<file path="config.mk">
export PLATFORM = asap7
export DESIGN_NAME = pong_match_ctrl_flat
export DESIGN_NICKNAME = d
export VERILOG_FILES = /design/src/rtl/pong_match_pkg.sv /design/src/rtl/pong_match_if.sv /design/src/rtl/pong_match_lfsr.sv /design/src/rtl/pong_match_ctrl.sv /design/src/flat_wrapper.sv
export SDC_FILE = /design/constraint.sdc
export NUM_CORES = 1
export LEC_CHECK = 0
export ABC_CLOCK_PERIOD_IN_PS = 400
export BUFFER_PORTS_ARGS = -buffer_cell BUFx3_ASAP7_75t_R
export CORE_UTILIZATION = 30
export CORNER = WC
export CTS_BUF_LIST = BUFx16f_ASAP7_75t_R
export CTS_CLUSTER_SIZE = 20
export DETAILED_ROUTE_END_ITERATION = 16
export PLACE_DENSITY = 0.53
export SYNTH_ARGS = -nofsm -noshare
export SYNTH_HDL_FRONTEND = slang
export SYNTH_SLANG_ARGS = --single-unit
</file>
<file path="constraint.sdc">
# times in ps, capacitances in fF
create_clock -name clk_i -period 400 [get_ports clk_i]
set_clock_uncertainty 20 [all_clocks]
set_input_delay 60 -clock clk_i [delete_from_list [all_inputs] [get_ports clk_i]]
set_output_delay 60 -clock clk_i [all_outputs]
set_load 1 [all_outputs]
</file>
<file path="src/rtl/pong_match_pkg.sv">
// Shared types and constants for the pong match controller.
// Optional BCD score outputs are enabled by the PONG_MATCH_BCD_EN macro.
package pong_match_pkg;

  typedef enum logic [1:0] {
    ST_IDLE,
    ST_PLAY,
    ST_OVER
  } state_e;

  localparam int M_SCORE_W = 4;
  localparam int RND_NUM_W = 9;

  localparam int LFSR_W = 9;
  localparam logic [LFSR_W-1:0] LFSR_SEED = 9'h1FF;

  // x^9 + x^5 + 1 -> feedback from stages 9 and 5
  localparam int TAP_HI = 8;
  localparam int TAP_LO = 4;

`ifdef PONG_MATCH_BCD_EN
  function automatic logic [7:0] to_bcd(input logic [7:0] v);
    logic [7:0] tens;
    logic [7:0] ones;
    tens = v / 8'd10;
    ones = v % 8'd10;
    return {tens[3:0], ones[3:0]};
  endfunction
`endif

endpackage

</file>
<file path="src/rtl/pong_match_if.sv">
// Match controller bus: key/frame/point inputs and
// game state, score, random and BCD outputs.
interface pong_match_if #(
  parameter int M_SCORE_W = 4,
  parameter int RND_NUM_W = 9
);

  logic                 game_rst_i;
  logic                 new_frame_i;
  logic                 p_point_i;
  logic                 e_point_i;
  logic                 game_en_o;
  logic [M_SCORE_W-1:0] player_score_o;
  logic [M_SCORE_W-1:0] enemy_score_o;
  logic                 winner_o;
  logic [RND_NUM_W-1:0] rnd_num_o;
  logic [7:0]           player_bcd_o;
  logic [7:0]           enemy_bcd_o;

  modport master (
    output game_rst_i,
    output new_frame_i,
    output p_point_i,
    output e_point_i,
    input  game_en_o,
    input  player_score_o,
    input  enemy_score_o,
    input  winner_o,
    input  rnd_num_o,
    input  player_bcd_o,
    input  enemy_bcd_o
  );

  modport slave (
    input  game_rst_i,
    input  new_frame_i,
    input  p_point_i,
    input  e_point_i,
    output game_en_o,
    output player_score_o,
    output enemy_score_o,
    output winner_o,
    output rnd_num_o,
    output player_bcd_o,
    output enemy_bcd_o
  );

endinterface

</file>
<file path="src/rtl/pong_match_lfsr.sv">
// Free-running 9-bit Fibonacci LFSR, x^9 + x^5 + 1.
// Never reaches the all-zero state from the non-zero seed.
module match_lfsr #(
  parameter int RND_NUM_W = pong_match_pkg::RND_NUM_W
) (
  input  logic                 clk_i,
  input  logic                 rst_i,
  output logic [RND_NUM_W-1:0] rnd_num_o
);

  import pong_match_pkg::*;

  logic [LFSR_W-1:0] lfsr_q;
  logic              fb;

  assign fb = lfsr_q[TAP_HI] ^ lfsr_q[TAP_LO];

  // shift every cycle, feedback enters at bit 0
  always_ff @(posedge clk_i or posedge rst_i) begin
    if (rst_i) begin
      lfsr_q <= LFSR_SEED;
    end else begin
      lfsr_q <= {lfsr_q[LFSR_W-2:0], fb};
    end
  end

  assign rnd_num_o = RND_NUM_W'(lfsr_q);

endmodule

</file>
<file path="src/rtl/pong_match_ctrl.sv">
// Pong match controller: IDLE/PLAY/OVER FSM, saturating scores,
// winner flag, LFSR and optional BCD outputs (PONG_MATCH_BCD_EN).
module pong_match_ctrl #(
  parameter int WIN_SCORE = 5,
  parameter int M_SCORE_W = pong_match_pkg::M_SCORE_W,
  parameter int RND_NUM_W = pong_match_pkg::RND_NUM_W
) (
  input logic        clk_i,
  input logic        rst_i,
  pong_match_if.slave bus
);

  import pong_match_pkg::*;

  localparam logic [M_SCORE_W-1:0] WIN = M_SCORE_W'(WIN_SCORE);

  state_e               state_q;
  state_e               state_d;
  logic                 game_rst_q;
  logic                 start;
  logic                 enter_play;
  logic                 game_en;
  logic [M_SCORE_W-1:0] ps_q;
  logic [M_SCORE_W-1:0] es_q;
  logic                 winner_q;

  assign start = bus.game_rst_i & ~game_rst_q;
  assign enter_play = (state_d == ST_PLAY) &&
                      (state_q != ST_PLAY);

  // state register
  always_ff @(posedge clk_i or posedge rst_i) begin
    if (rst_i) begin
      state_q <= ST_IDLE;
    end else begin
      state_q <= state_d;
    end
  end

  // next state and Moore play-enable
  always_comb begin
    state_d = state_q;
    game_en = 1'b0;
    unique case (state_q)
      ST_IDLE: begin
        if (start) state_d = ST_PLAY;
      end
      ST_PLAY: begin
        game_en = 1'b1;
        if (ps_q == WIN || es_q == WIN)
          state_d = ST_OVER;
      end
      ST_OVER: begin
        if (start) state_d = ST_PLAY;
      end
      default: state_d = ST_IDLE;
    endcase
  end

  // key edge register, scores and winner flag
  always_ff @(posedge clk_i or posedge rst_i) begin
    if (rst_i) begin
      game_rst_q <= 1'b0;
      ps_q       <= '0;
      es_q       <= '0;
      winner_q   <= 1'b0;
    end else begin
      game_rst_q <= bus.game_rst_i;
      if (enter_play) begin
        ps_q <= '0;
        es_q <= '0;
      end else if (state_q == ST_PLAY &&
                   bus.new_frame_i) begin
        if (bus.p_point_i && ps_q != WIN)
          ps_q <= ps_q + 1'b1;
        if (bus.e_point_i && es_q != WIN)
          es_q <= es_q + 1'b1;
      end
      if (state_q == ST_PLAY &&
          state_d == ST_OVER)
        winner_q <= (ps_q == WIN);
    end
  end

  match_lfsr #(
    .RND_NUM_W(RND_NUM_W)
  ) u_lfsr (
    .clk_i    (clk_i),
    .rst_i    (rst_i),
    .rnd_num_o(bus.rnd_num_o)
  );

  assign bus.game_en_o      = game_en;
  assign bus.player_score_o = ps_q;
  assign bus.enemy_score_o  = es_q;
  assign bus.winner_o       = winner_q;

`ifdef PONG_MATCH_BCD_EN
  assign bus.player_bcd_o = to_bcd(8'(ps_q));
  assign bus.enemy_bcd_o  = to_bcd(8'(es_q));
`else
  assign bus.player_bcd_o = 8'h00;
  assign bus.enemy_bcd_o  = 8'h00;
`endif

endmodule

</file>
<file path="src/flat_wrapper.sv">
// flat-port wrapper written by rule: the top's interface ports become plain ports
module pong_match_ctrl_flat import pong_match_pkg::*;
#(
  parameter int WIN_SCORE = 5,
  parameter int M_SCORE_W = pong_match_pkg::M_SCORE_W,
  parameter int RND_NUM_W = pong_match_pkg::RND_NUM_W
)
  (clk_i, rst_i, bus_game_rst_i, bus_new_frame_i, bus_p_point_i, bus_e_point_i, bus_game_en_o, bus_player_score_o, bus_enemy_score_o, bus_winner_o, bus_rnd_num_o, bus_player_bcd_o, bus_enemy_bcd_o);
  pong_match_if #(.M_SCORE_W(M_SCORE_W), .RND_NUM_W(RND_NUM_W)) bus_i ();
  input logic clk_i;
  input logic rst_i;
  input wire logic [$bits(bus_i.game_rst_i)-1:0] bus_game_rst_i;
  input wire logic [$bits(bus_i.new_frame_i)-1:0] bus_new_frame_i;
  input wire logic [$bits(bus_i.p_point_i)-1:0] bus_p_point_i;
  input wire logic [$bits(bus_i.e_point_i)-1:0] bus_e_point_i;
  output wire logic [$bits(bus_i.game_en_o)-1:0] bus_game_en_o;
  output wire logic [$bits(bus_i.player_score_o)-1:0] bus_player_score_o;
  output wire logic [$bits(bus_i.enemy_score_o)-1:0] bus_enemy_score_o;
  output wire logic [$bits(bus_i.winner_o)-1:0] bus_winner_o;
  output wire logic [$bits(bus_i.rnd_num_o)-1:0] bus_rnd_num_o;
  output wire logic [$bits(bus_i.player_bcd_o)-1:0] bus_player_bcd_o;
  output wire logic [$bits(bus_i.enemy_bcd_o)-1:0] bus_enemy_bcd_o;
  assign bus_i.game_rst_i = bus_game_rst_i;
  assign bus_i.new_frame_i = bus_new_frame_i;
  assign bus_i.p_point_i = bus_p_point_i;
  assign bus_i.e_point_i = bus_e_point_i;
  assign bus_game_en_o = bus_i.game_en_o;
  assign bus_player_score_o = bus_i.player_score_o;
  assign bus_enemy_score_o = bus_i.enemy_score_o;
  assign bus_winner_o = bus_i.winner_o;
  assign bus_rnd_num_o = bus_i.rnd_num_o;
  assign bus_player_bcd_o = bus_i.player_bcd_o;
  assign bus_enemy_bcd_o = bus_i.enemy_bcd_o;
  pong_match_ctrl #(.WIN_SCORE(WIN_SCORE), .M_SCORE_W(M_SCORE_W), .RND_NUM_W(RND_NUM_W)) u_core (.clk_i(clk_i), .rst_i(rst_i), .bus(bus_i));
endmodule
</file>
Word level (Yosys, flattened, before mapping)
Index checks and enable logic that the tools add are counted.
{"block": "word_totals", "mem_bits_rw": 0, "inputBits": 6, "latch_bits": 0, "n_memories": 0, "out_inout_bits": 35, "wordCells": 43, "mem_bits_ro": 0, "reg_bits": 21}
{"block": "op_classes", "muxes": 10, "bitwise_logic": 3, "order_cmp": 0, "add_sub_neg": 2, "eq_ne": 9, "shifts": 0, "n_reduce_logical": 13, "n_div": 0, "n_mul": 0}
{"operator": "4-bit two-way mux", "n": 6}
{"operator": "4-bit by 1-bit adder with 4-bit output, second input constant", "n": 2}
{"operator": "4-bit by 3-bit == test with 1-bit output, second input constant", "n": 2}
{"operator": "4-bit by 3-bit inequality test with 1-bit output, second input constant", "n": 2}
{"operator": "2-bit nonzero test", "n": 3}
{"operator": "1-bit logical AND", "n": 5}
{"operator": "2-bit by 1-bit == test with 1-bit output, second input constant", "n": 2}
{"operator": "2-bit == test, second input constant", "n": 2}
{"operator": "2-bit two-way mux", "n": 2}
{"operator": "2-bit case mux with 2 select lines", "n": 1}
{"operator": "2-bit AND reduction", "n": 2}
{"operator": "2-bit logical NOT", "n": 1}
{"operator": "2-bit by 1-bit inequality test with 1-bit output, second input constant", "n": 1}
{"operator": "2-bit OR reduction", "n": 1}
{"operator": "1-bit AND", "n": 1}
{"operator": "1-bit logical OR", "n": 1}
{"operator": "1-bit two-way mux", "n": 1}
{"operator": "1-bit inverter", "n": 1}
{"operator": "1-bit bitwise XOR", "n": 1}

Logic depth before layout (Yosys ltp)
Gate-level depths: netlist of run 1.
{"block": "depth", "depth_word": 8, "ltp_mapped": 5, "ltp_nobuf": 4}

By module
Synthesis of run 1 repeated with hierarchy kept, for this count alone.
{"block": "unflattened", "cells_unflattened": 104, "hier_area_um2": 14.828}
{"mod": "pong_match_ctrl", "instances": 1, "cells_per_inst": 83, "area_per_inst_um2": 10.760}
{"mod": "match_lfsr", "instances": 1, "cells_per_inst": 21, "area_per_inst_um2": 4.068}

Worst setup path before layout of run 1
No wires, ideal clock.
{"block": "synth_path", "path_type": "register to register", "startpoint": "reg u_core.state_q[0]", "endpoint": "reg u_core.ps_q[0], in the netlist u_core.bus.player_score_o[0]", "path_slack_ps": 53.1, "stages_incl_launch_ff": 6, "setup_time_ps": 33.0, "synth_period_minus_slack_ps": 346.9, "path_buffers": 1, "t_arrival_ps": 294.0, "cell_sequence": "DFFASRHQNx1 > INVx1 > AND2x2 > AND3x1 > OA211x2 > BUFx3"}
{"block": "synth_via", "elab_chain_len": 7}
{"element": "start, declared", "line_no": "pong_match_ctrl.sv:17", "text": "state_e state_q;"}
{"element": "start signal, assigned", "line_no": "pong_match_ctrl.sv:36", "text": "state_q <= state_d;"}
{"element": "2-bit == test or 2-bit logical NOT (tied branches)", "line_no": "pong_match_ctrl.sv:44", "text": "unique case (state_q)"}
{"element": "2-bit OR reduction (no line)"}
{"element": "2-bit case mux with 2 select lines", "line_no": "pong_match_ctrl.sv:44"}
{"element": "2-bit by 1-bit == test with 1-bit output", "line_no": "pong_match_ctrl.sv:28", "text": "assign enter_play = (state_d == ST_PLAY) &&"}
{"element": "1-bit logical AND", "line_no": "pong_match_ctrl.sv:28"}
{"element": "2-bit nonzero test (no line)"}
{"element": "2-bit AND reduction (no line)"}
{"element": "end signal, assigned", "line_no": "pong_match_ctrl.sv:75", "text": "ps_q <= ps_q + 1'b1;"}
{"element": "end, declared", "line_no": "pong_match_ctrl.sv:23", "text": "logic [M_SCORE_W-1:0] ps_q;"}
Several ways; a longest one is shown, not always the timed one.
A chain may end at the register's enable or synchronous reset.

Final worst setup path of run 1
{"block": "layout_path", "startpoint": "reg u_core.state_q[0]", "endpoint": "out bus_game_en_o"}
{"block": "layout_via", "elab_chain_len": 2}
{"element": "2-bit by 1-bit == test with 1-bit output", "line_no": "pong_match_ctrl.sv:44"}
{"element": "1-bit two-way mux", "line_no": "pong_match_ctrl.sv:44"}
{"element": "end, declared", "line_no": "flat_wrapper.sv:16", "text": "output wire logic [$bits(bus_i.game_en_o)-1:0] bus_game_en_o;"}
Every way passes these cells.

==> results of run 1 <==
==> per-layer routing <==
layer  wire length (um)  global-route usage
M5                   19              0.0256
M7                    0                   0
M6                    0                   0
M4                   27              0.0245
M3                  124              0.0795
M2                  114              0.0946
==> cells by family after synthesis <==
logic type / Yosys count / share of synthesized area
AND/OR/NAND/NOR: 25 / 0.165
flip-flops: 21 / 0.535
buffers and inverters: 42 / 0.166
XOR/XNOR: 2 / 0.0215
AO/OA/AOI/OAI: 15 / 0.108
other: 2 / 0.00588
==> cell usage in the layout (no fill, tap or decap), drive strengths merged, types with 3 or more instances in the layout <==
cell / instances
DFFASRHQN: 21
BUF: 29
OA21: 3
TIEHI: 21
AND4: 4
NAND2: 3
INV: 25
OR3: 4
TIELO: 16
AO21: 5
AND3: 4
OR4: 3
AND2: 3
==> through the flow <==
| stage | worst slack, ps | cells | hold slack (ps) |
|---|---|---|---|
| after floorplan | 53.1 | 142 | 21.1 |
| after global placement | 52.1 | 199 | 52.4 |
| after detailed placement | 46.3 | 199 | 52.5 |
| after CTS | 25.2 | 204 | 24.0 |
| after global routing | 17.1 | 204 | 24.1 |
| final | 25.4 | 204 | 24.4 |
==> power groups by stage <==
stage	registers (uW)	logic, uW	clock network, uW
after floorplan	59.7	50.5	0
after global placement	61.3	61.9	0
after detailed placement	61.5	62.1	0
after CTS	60.9	62.5	60.1
after global routing	61.9	65.7	61.1
final	61.0	62.1	59.2
==> sequential cells by signal (all words and copies together), names as in the netlist <==
signal / flops
u_core.bus.enemy_score_o: 4
u_core.bus.player_score_o: 4
u_core.game_rst_q: 1
u_core.state_q: 2
u_core.bus.winner_o: 1
u_core.u_lfsr.rnd_num_o: 9
==> worst max-delay path, delay by kind of cell (launching register included) <==
kind	cells	cell delay, ps
AND/OR/NAND/NOR	1	54
flip-flops	1	111
buffers and inverters	2	79
==> Yosys cell counts, drive strengths merged <==
| cell | number | share of area |
|---|---|---|
| AND2 | 3 | 0.018 |
| AND3 | 4 | 0.024 |
| AND4 | 4 | 0.028 |
| AND5 | 1 | 0.0078 |
| AO21 | 5 | 0.029 |
| AO22 | 1 | 0.0088 |
| AO33 | 1 | 0.0098 |
| AOI21 | 2 | 0.016 |
| BUF | 18 | 0.094 |
| DFFASRHQN | 21 | 0.53 |
| INV | 24 | 0.071 |
| NAND2 | 3 | 0.018 |
| NAND3 | 1 | 0.011 |
| NOR2 | 1 | 0.0059 |
| OA21 | 3 | 0.021 |
| OA211 | 2 | 0.016 |
| OAI21 | 1 | 0.0078 |
| OR3 | 4 | 0.024 |
| OR4 | 3 | 0.022 |
| OR5 | 1 | 0.0078 |
| TIEHI | 1 | 0.0029 |
| TIELO | 1 | 0.0029 |
| XNOR2 | 1 | 0.011 |
| XOR2 | 1 | 0.011 |
==> cell type report <==
type,instances,share of cell area
clock inverter,1,0.00295
timing repair buffer,26,0.114
sequential,21,0.403
tap,50,0.0739
clock buffer,3,0.0487
inverter,24,0.0539
tie,37,0.0820
multi-input combinational,42,0.222
==> worst paths after layout <==
path                                       startpoint                           end  cells past startpoint
setup / recovery                    u_core.state_q[0]                 bus_game_en_o                      3
max in group asynchronous                       rst_i  u_core.bus.player_score_o[0]                      3
min in group asynchronous                       rst_i  u_core.bus.player_score_o[1]                      2
hold / removal                         bus_game_rst_i             u_core.game_rst_q                      2
setup reg to reg                    u_core.state_q[0]   u_core.bus.enemy_score_o[1]                      4
hold reg to reg            u_core.u_lfsr.rnd_num_o[7]    u_core.u_lfsr.rnd_num_o[8]                      1
==> what timing repair did <==
action                                 4_1_cts  5_1_grt
gates resized for setup                      0        0
hold buffers                                 1        0
endpoints found under the hold margin        1        0
==> impl_metrics.tcl, run 1 <==
set metrics [dict create \
    initial_utilization 0.317 \
    p_leak_uw 0.198 \
    finalCritPeriodShare 0.936 \
    ys_types 29 \
    crit_type "flip-flop to primary output" \
    n_fill_cell 257 \
    status "completed" \
    ys_seq_elements 21 \
    clockBufferDepth 2 \
    drc 0 \
    fmax_mhz 2670 \
    drt_iter0_drc 9 \
    cts_tree "built" \
    relSlewSlack 0.203 \
    slew_violations 0 \
    root_buffer "BUFx16f" \
    postCtsSetupBuffers 0 \
    grt_pass1_vias 980 \
    clkTransAtPathRegs_ps 15 \
    multi_input_area_sq_um 4.37 \
    finalHoldViolCount 0 \
    tightest_slew_ps 255 \
    grt_max_degree 17 \
    num_rows 25 \
    switching_share 0.317 \
    netSwitchingPower_uw 57.8 \
    pwr-share-comb 0.341 \
    nets 161 \
    clkSinkCount 21 \
    seq_area_sq_um 7.96 \
    antenna_cells 0 \
    rsz0062_at_grt "false" \
    die_h_um 9.04 \
    grt-ovfl-total 0 \
    power.density_mw_per_mm2 9230 \
    ios 41 \
    cts_max_level 1 \
    fin_area_sq_um 19.7 \
    grt_pass1_wl_um 448 \
    crit_arrival_ps 295 \
    gp_congestion 0.520 \
    rrSetupSlack_ps 43 \
    critPathCaptureType "primary output" \
    hold_class "input port to flip-flop" \
    pwr-share-seq 0.335 \
    crit_chain "INVx1 -> AND2x2 -> BUFx3" \
    fp.dieW_um 9.04 \
    finalSetupViolCount 0 \
    post-route-util 0.420 \
    postSynthAreaPerCell_sq_um 0.139 \
    crit_fanout 6 \
    dr.pass1.iters 2 \
    crit_path_start_kind "flip-flop" \
    drt.antenna.violating_nets 0 \
    max_stage_delay_ps 111 \
    clock_latency_ps 50 \
    tns_ps 0 \
    required_ps 320 \
    io_buffers 24 \
    place_area_sq_um 18.6 \
    ir_drop_mv 2.10 \
    period_needed_ps 375 \
    synthCells 107 \
    cts_inserted_buffers 3 \
    yosysSeqAreaShare 0.535 \
    synthToLayoutAreaGrowth_pct 32.6 \
    p_int_uw 124 \
    die-area_sq_um 81.8 \
    num_vias 1017 \
    grt_util_all_layers 0.0451 \
    cpMaxStageDelayCell "DFFASRHQNx1" \
    total_power_uw 182 \
    vias_per_cell 4.99 \
    drive_above_1_share 0.286 \
    maxCapViolCount 0 \
    hpwl_um 232 \
    synth_warnings 1 \
    synthesis.area_sq_um 14.9 \
    wl_per_cell_um 1.40 \
    core_sq_um 47.0 \
    routed_wl_um 285 \
    clkPwrFrac 0.325 \
]
No activity file was read; power rests on OpenSTA's default activity.
==> run 2, diff against run 1 <==
--- a/config.mk
+++ b/config.mk
@@ -7,6 +7,7 @@
 export LEC_CHECK = 0
 export ABC_CLOCK_PERIOD_IN_PS = 400
 export BUFFER_PORTS_ARGS = -buffer_cell BUFx3_ASAP7_75t_R
+export CORE_ASPECT_RATIO = 1.75
 export CORE_UTILIZATION = 30
 export CORNER = WC
 export CTS_BUF_LIST = BUFx16f_ASAP7_75t_R
==> run 2 against run 1 <==
First-iteration DRC count rose by 110%; global-route usage rose by 0.33 points; cell count up 8.8%; sequential power is essentially flat; via count rose by 0.88%; routed wire length rose by 8.8%; non-clock buffer count stayed put; flip-flop and latch count is the same; combinational power is 2% higher; critical path type unchanged.
==> impl_metrics.tcl, run 2 (same netlist as run 1, synthesis figures left out) <==
set metrics [dict create \
    num_rows 34 \
    postCtsSetupBuffers 0 \
    drt_iter0_drc 19 \
    clock_latency_ps 51 \
    crit_type "flip-flop to primary output" \
    max_stage_delay_ps 113 \
    grt_use_m3 0.108 \
    final_cell_mix "24 x INVx1, 24 x BUFx3, 21 x DFFASRHQNx1, 21 x TIEHIx1, 16 x TIELOx1" \
    fmax_mhz 2640 \
    clkTransAtPathRegs_ps 15 \
    m4_usage 0.0303 \
    drc 0 \
    maxCapViolCount 0 \
    crit_fanout 6 \
    wl_per_cell_um 1.40 \
    largest_register_ffs 9 \
    crit_path_start_kind "flip-flop" \
    routed_wl_um 310 \
    crit_arrival_ps 299 \
    nets 161 \
    slew_violations 0 \
    initial_utilization 0.306 \
    period_needed_ps 379 \
    grt_max_degree 22 \
    gp_congestion 0.521 \
    grt_pass1_vias 1065 \
    tns_ps 0 \
    total_power_uw 183 \
    grt_util_all_layers 0.0485 \
    finalCritPeriodShare 0.947 \
    crit_chain "INVx1 -> AND2x2 -> BUFx3" \
    ir_drop_mv 4.02 \
    m2_usage 0.0743 \
    rrSetupSlack_ps 42 \
    status "completed" \
    drt.antenna.violating_nets 0 \
    critPathCaptureType "primary output" \
    core_sq_um 48.6 \
    cts_tree "built" \
    ctsResizeCount 0 \
    grt-ovfl-total 0 \
    grt_pass1_wl_um 487 \
    ctsHoldBuffers 1 \
    ios 41 \
    relSlewSlack 0.702 \
    io_buffers 24 \
    cts_max_level 1 \
    die_h_um 11.3 \
    required_ps 320 \
    cpMaxStageDelayCell "DFFASRHQNx1" \
    antenna_cells 0 \
    tightest_slew_ps 95.4 \
    hold_class "input port to flip-flop" \
    hpwl_um 253 \
    finalHoldViolCount 0 \
    holdWs_ps 24.3 \
    post-route-util 0.418 \
    busiest_layer "M3" \
    p_leak_uw 0.200 \
    place_area_sq_um 19.2 \
    drive_above_1_share 0.279 \
    num_vias 1026 \
    root_buffer "BUFx16f" \
    synthToLayoutAreaGrowth_pct 36.5 \
    clockBufferDepth 2 \
    fin_area_sq_um 20.3 \
    finalSetupViolCount 0 \
    clkSinkCount 21 \
    die-area_sq_um 82.9 \
    dr.pass1.iters 2 \
    rsz0062_at_grt "false" \
    n_fill_cell 269 \
    cts_inserted_buffers 3 \
    vias_per_cell 4.62 \
    fp.dieW_um 7.32 \
    power.density_mw_per_mm2 9000 \
]
-- run 2: cell count changes in the layout (fill, tap and decap cells not counted) --
| cell | delta |
|---|---|
| BUFx2 | -1 |
| BUFx6f | +1 |
| INVx1 | +1 |
| INVx2 | -1 |
-- run 2: area by class of cell --
class	count	area, sq um	share of cell area
Clock buffer	3	0.962	0.0473
Inverter	24	1.06	0.0524
Timing Repair Buffer	26	2.32	0.114
Multi-Input combinational cell	42	4.37	0.215
Tie cell	37	1.62	0.0796
Tap cell	68	1.98	0.0976
Sequential cell	21	7.96	0.392
Clock inverter	1	0.0437	0.00215
-- run 2: path summary, 6_finish.rpt --
check / start / endpoint / depth (start not counted)
max in group asynchronous: rst_i / u_core.u_lfsr.rnd_num_o[0] / 3
min in group asynchronous: rst_i / u_core.bus.player_score_o[1] / 3
setup reg to reg: u_core.state_q[0] / u_core.bus.enemy_score_o[1] / 4
hold / removal: bus_game_rst_i / u_core.game_rst_q / 2
hold reg to reg: u_core.u_lfsr.rnd_num_o[7] / u_core.u_lfsr.rnd_num_o[8] / 1
setup / recovery: u_core.state_q[0] / bus_game_en_o / 3
-- run 2: per-layer routing --
metal	wire (um)	up-vias	share of wire
M1	-	383	-
M7	0	-	0
M5	15	0	0.048
M6	0	0	0
M3	170	66	0.55
M2	92	549	0.30
M4	32	28	0.10
-- run 2: power breakdown --
group	switching (uW)	internal (uW)	total, uW	leakage (uW)
sequential	11.1	50.0	61.1	0.0422
combinational	29.6	33.4	63.1	0.136
clock	17.6	40.9	58.6	0.0216
-- run 2: stage by stage --
stage               worst slack, ps  instances
detailed placement             46.3        217
global route                   14.9        222
CTS                            22.4        222
floorplan                      53.1        142
global placement               52.6        217
finish                         21.3        222
-- run 2: critical path, delay by kind of cell (launching register included) --
family	cells	cell delay [ps]
simple gates	1	55
buf+inv	2	79
flops	1	113
==> run 3, diff against run 2 <==
--- a/config.mk
+++ b/config.mk
@@ -13,6 +13,7 @@
 export CTS_BUF_LIST = BUFx16f_ASAP7_75t_R
 export CTS_CLUSTER_SIZE = 20
 export DETAILED_ROUTE_END_ITERATION = 16
+export GPL_TIMING_DRIVEN = 0
 export PLACE_DENSITY = 0.53
 export SYNTH_ARGS = -nofsm -noshare
 export SYNTH_HDL_FRONTEND = slang
==> run 3 against run 2 <==
Sequential power is essentially flat; fmax fell by 1.7%; first-iteration DRC count increased by 11%; non-clock buffer count is 18 higher; critical path depth unchanged; worst hold slack got worse by 22 ps; cell count up 8.1%; clock power about the same; largest cell class unchanged.
==> impl_metrics.tcl, run 3 (same netlist as run 1, synthesis figures left out) <==
set metrics [dict create \
    status "completed" \
    die_h_um 11.3 \
    routed_wl_um 308 \
    ir_drop_mv 4.23 \
    nets 179 \
    die-area_sq_um 82.9 \
    required_ps 320 \
    critPathCaptureType "primary output" \
    grt_pass1_wl_um 493 \
    power.density_mw_per_mm2 8740 \
    cts_max_level 1 \
    startpoint "u_core.state_q[0]" \
    hpwl_um 256 \
    antenna_cells 0 \
    root_buffer "BUFx16f" \
    period_needed_ps 385 \
    drive_above_1_share 0.360 \
    crit_path_start_kind "flip-flop" \
    grt_max_degree 22 \
    wl_per_cell_um 1.28 \
    fmax_mhz 2590 \
    gp_congestion 0.524 \
    clkSinkCount 21 \
    crit_type "flip-flop to primary output" \
    synthToLayoutAreaGrowth_pct 46.4 \
    io_buffers 24 \
    crit_fanout 6 \
    holdWs_ps 2.52 \
    clock_latency_ps 50 \
    total_power_uw 191 \
    maxCapViolCount 0 \
    reg2reg_from "u_core.state_q[0]" \
    dp_cells 234 \
    seq_area_sq_um 7.96 \
    ctsResizeCount 0 \
    cts_tree "built" \
    finalSetupViolCount 0 \
    num_vias 1077 \
    grt-ovfl-total 0 \
    clockBufferDepth 2 \
    finalHoldViolCount 0 \
    grt_pass1_vias 1141 \
    rsz0062_at_grt "false" \
    p_leak_uw 0.241 \
    post-route-util 0.449 \
    fp.dieW_um 7.32 \
    tightest_slew_ps 98.4 \
    core_sq_um 48.6 \
    grt_util_all_layers 0.0480 \
    hold_class "input port to async pin" \
    tns_ps 0 \
    vias_per_cell 4.49 \
    ios 41 \
    largest_register_ffs 9 \
    crit_arrival_ps 305 \
    initial_utilization 0.306 \
    layout_commonest_cell "BUFx3" \
    slew_violations 0 \
    dr.pass1.iters 2 \
    cts_inserted_buffers 3 \
    drt_iter0_drc 21 \
    finalCritPeriodShare 0.963 \
    drt.antenna.violating_nets 0 \
    finalNonFillerCells 240 \
    num_rows 34 \
    drc 0 \
    clkTransAtPathRegs_ps 15 \
    relSlewSlack 0.693 \
    multi_input_area_sq_um 4.37 \
    final_cell_mix "25 x BUFx3, 23 x INVx1, 21 x DFFASRHQNx1, 21 x TIEHIx1, 17 x BUFx2" \
    n_fill_cell 262 \
]
==> run 3: cell types whose count changed in the layout (fill, tap and decap cells not counted) <==
cell / before / now
BUFx10: 0 / 1
BUFx3: 24 / 25
INVx2: 1 / 2
INVx1: 24 / 23
BUFx2: 1 / 17
==> run 3: through the flow <==
stage	setup WS, ps	instance area [sq um]
5_1_grt	10.2	21.8
6_report	14.6	21.8
3_3_place_gp	29.8	20.5
2_1_floorplan	53.1	16.4
3_5_place_dp	29.5	20.5
4_1_cts	15.8	21.6
==> run 3: path summary, 6_finish.rpt <==
check | to | slack (ps) | depth (start not counted)
setup / recovery | bus_game_en_o | 15 | 3
hold / removal | u_core.bus.player_score_o[0] | 3 | 2
setup reg to reg | u_core.bus.player_score_o[0] | 24 | 5
hold reg to reg | u_core.u_lfsr.rnd_num_o[8] | 53 | 1
max in group asynchronous | u_core.u_lfsr.rnd_num_o[2] | 265 | 3
min in group clk_i | u_core.game_rst_q | 25 | 2
==> run 3: layout make-up <==
class | instances | share of cell area
Buffer | 18 | 0.0642
Clock buffer | 3 | 0.0441
Clock inverter | 1 | 0.00201
Inverter | 24 | 0.0495
Multi-Input combinational cell | 42 | 0.201
Sequential cell | 21 | 0.365
Tap cell | 68 | 0.0910
Tie cell | 37 | 0.0742
Timing Repair Buffer | 26 | 0.109
==> run 3: per-layer routing <==
layer,track usage,vias to the layer above,routed length (um)
M6,0,0,0
M7,0,-,0
M5,0.0222,0,17
M4,0.0277,25,30
M2,0.0781,573,92
M1,-,419,-
M3,0.106,60,168
==> run 3: timing repair <==
| item | 4_1_cts | 5_1_grt |
|---|---|---|
| endpoints found under the hold margin | 1 | 0 |
| hold buffers | 1 | 0 |
| setup buffers | 0 | 0 |
==> run 3: worst max-delay path, stage by stage (launching register included) <==
cell and delay [ps]:
DFFASRHQNx1 116, INVx1 50, AND2x2 55, BUFx3 33
==> run 3: report_power, final <==
part	leakage (uW)	internal, uW	switching [uW]
Sequential	0.0422	50.0	11.1
Combinational	0.178	39.7	30.9
Clock	0.0216	40.9	17.6
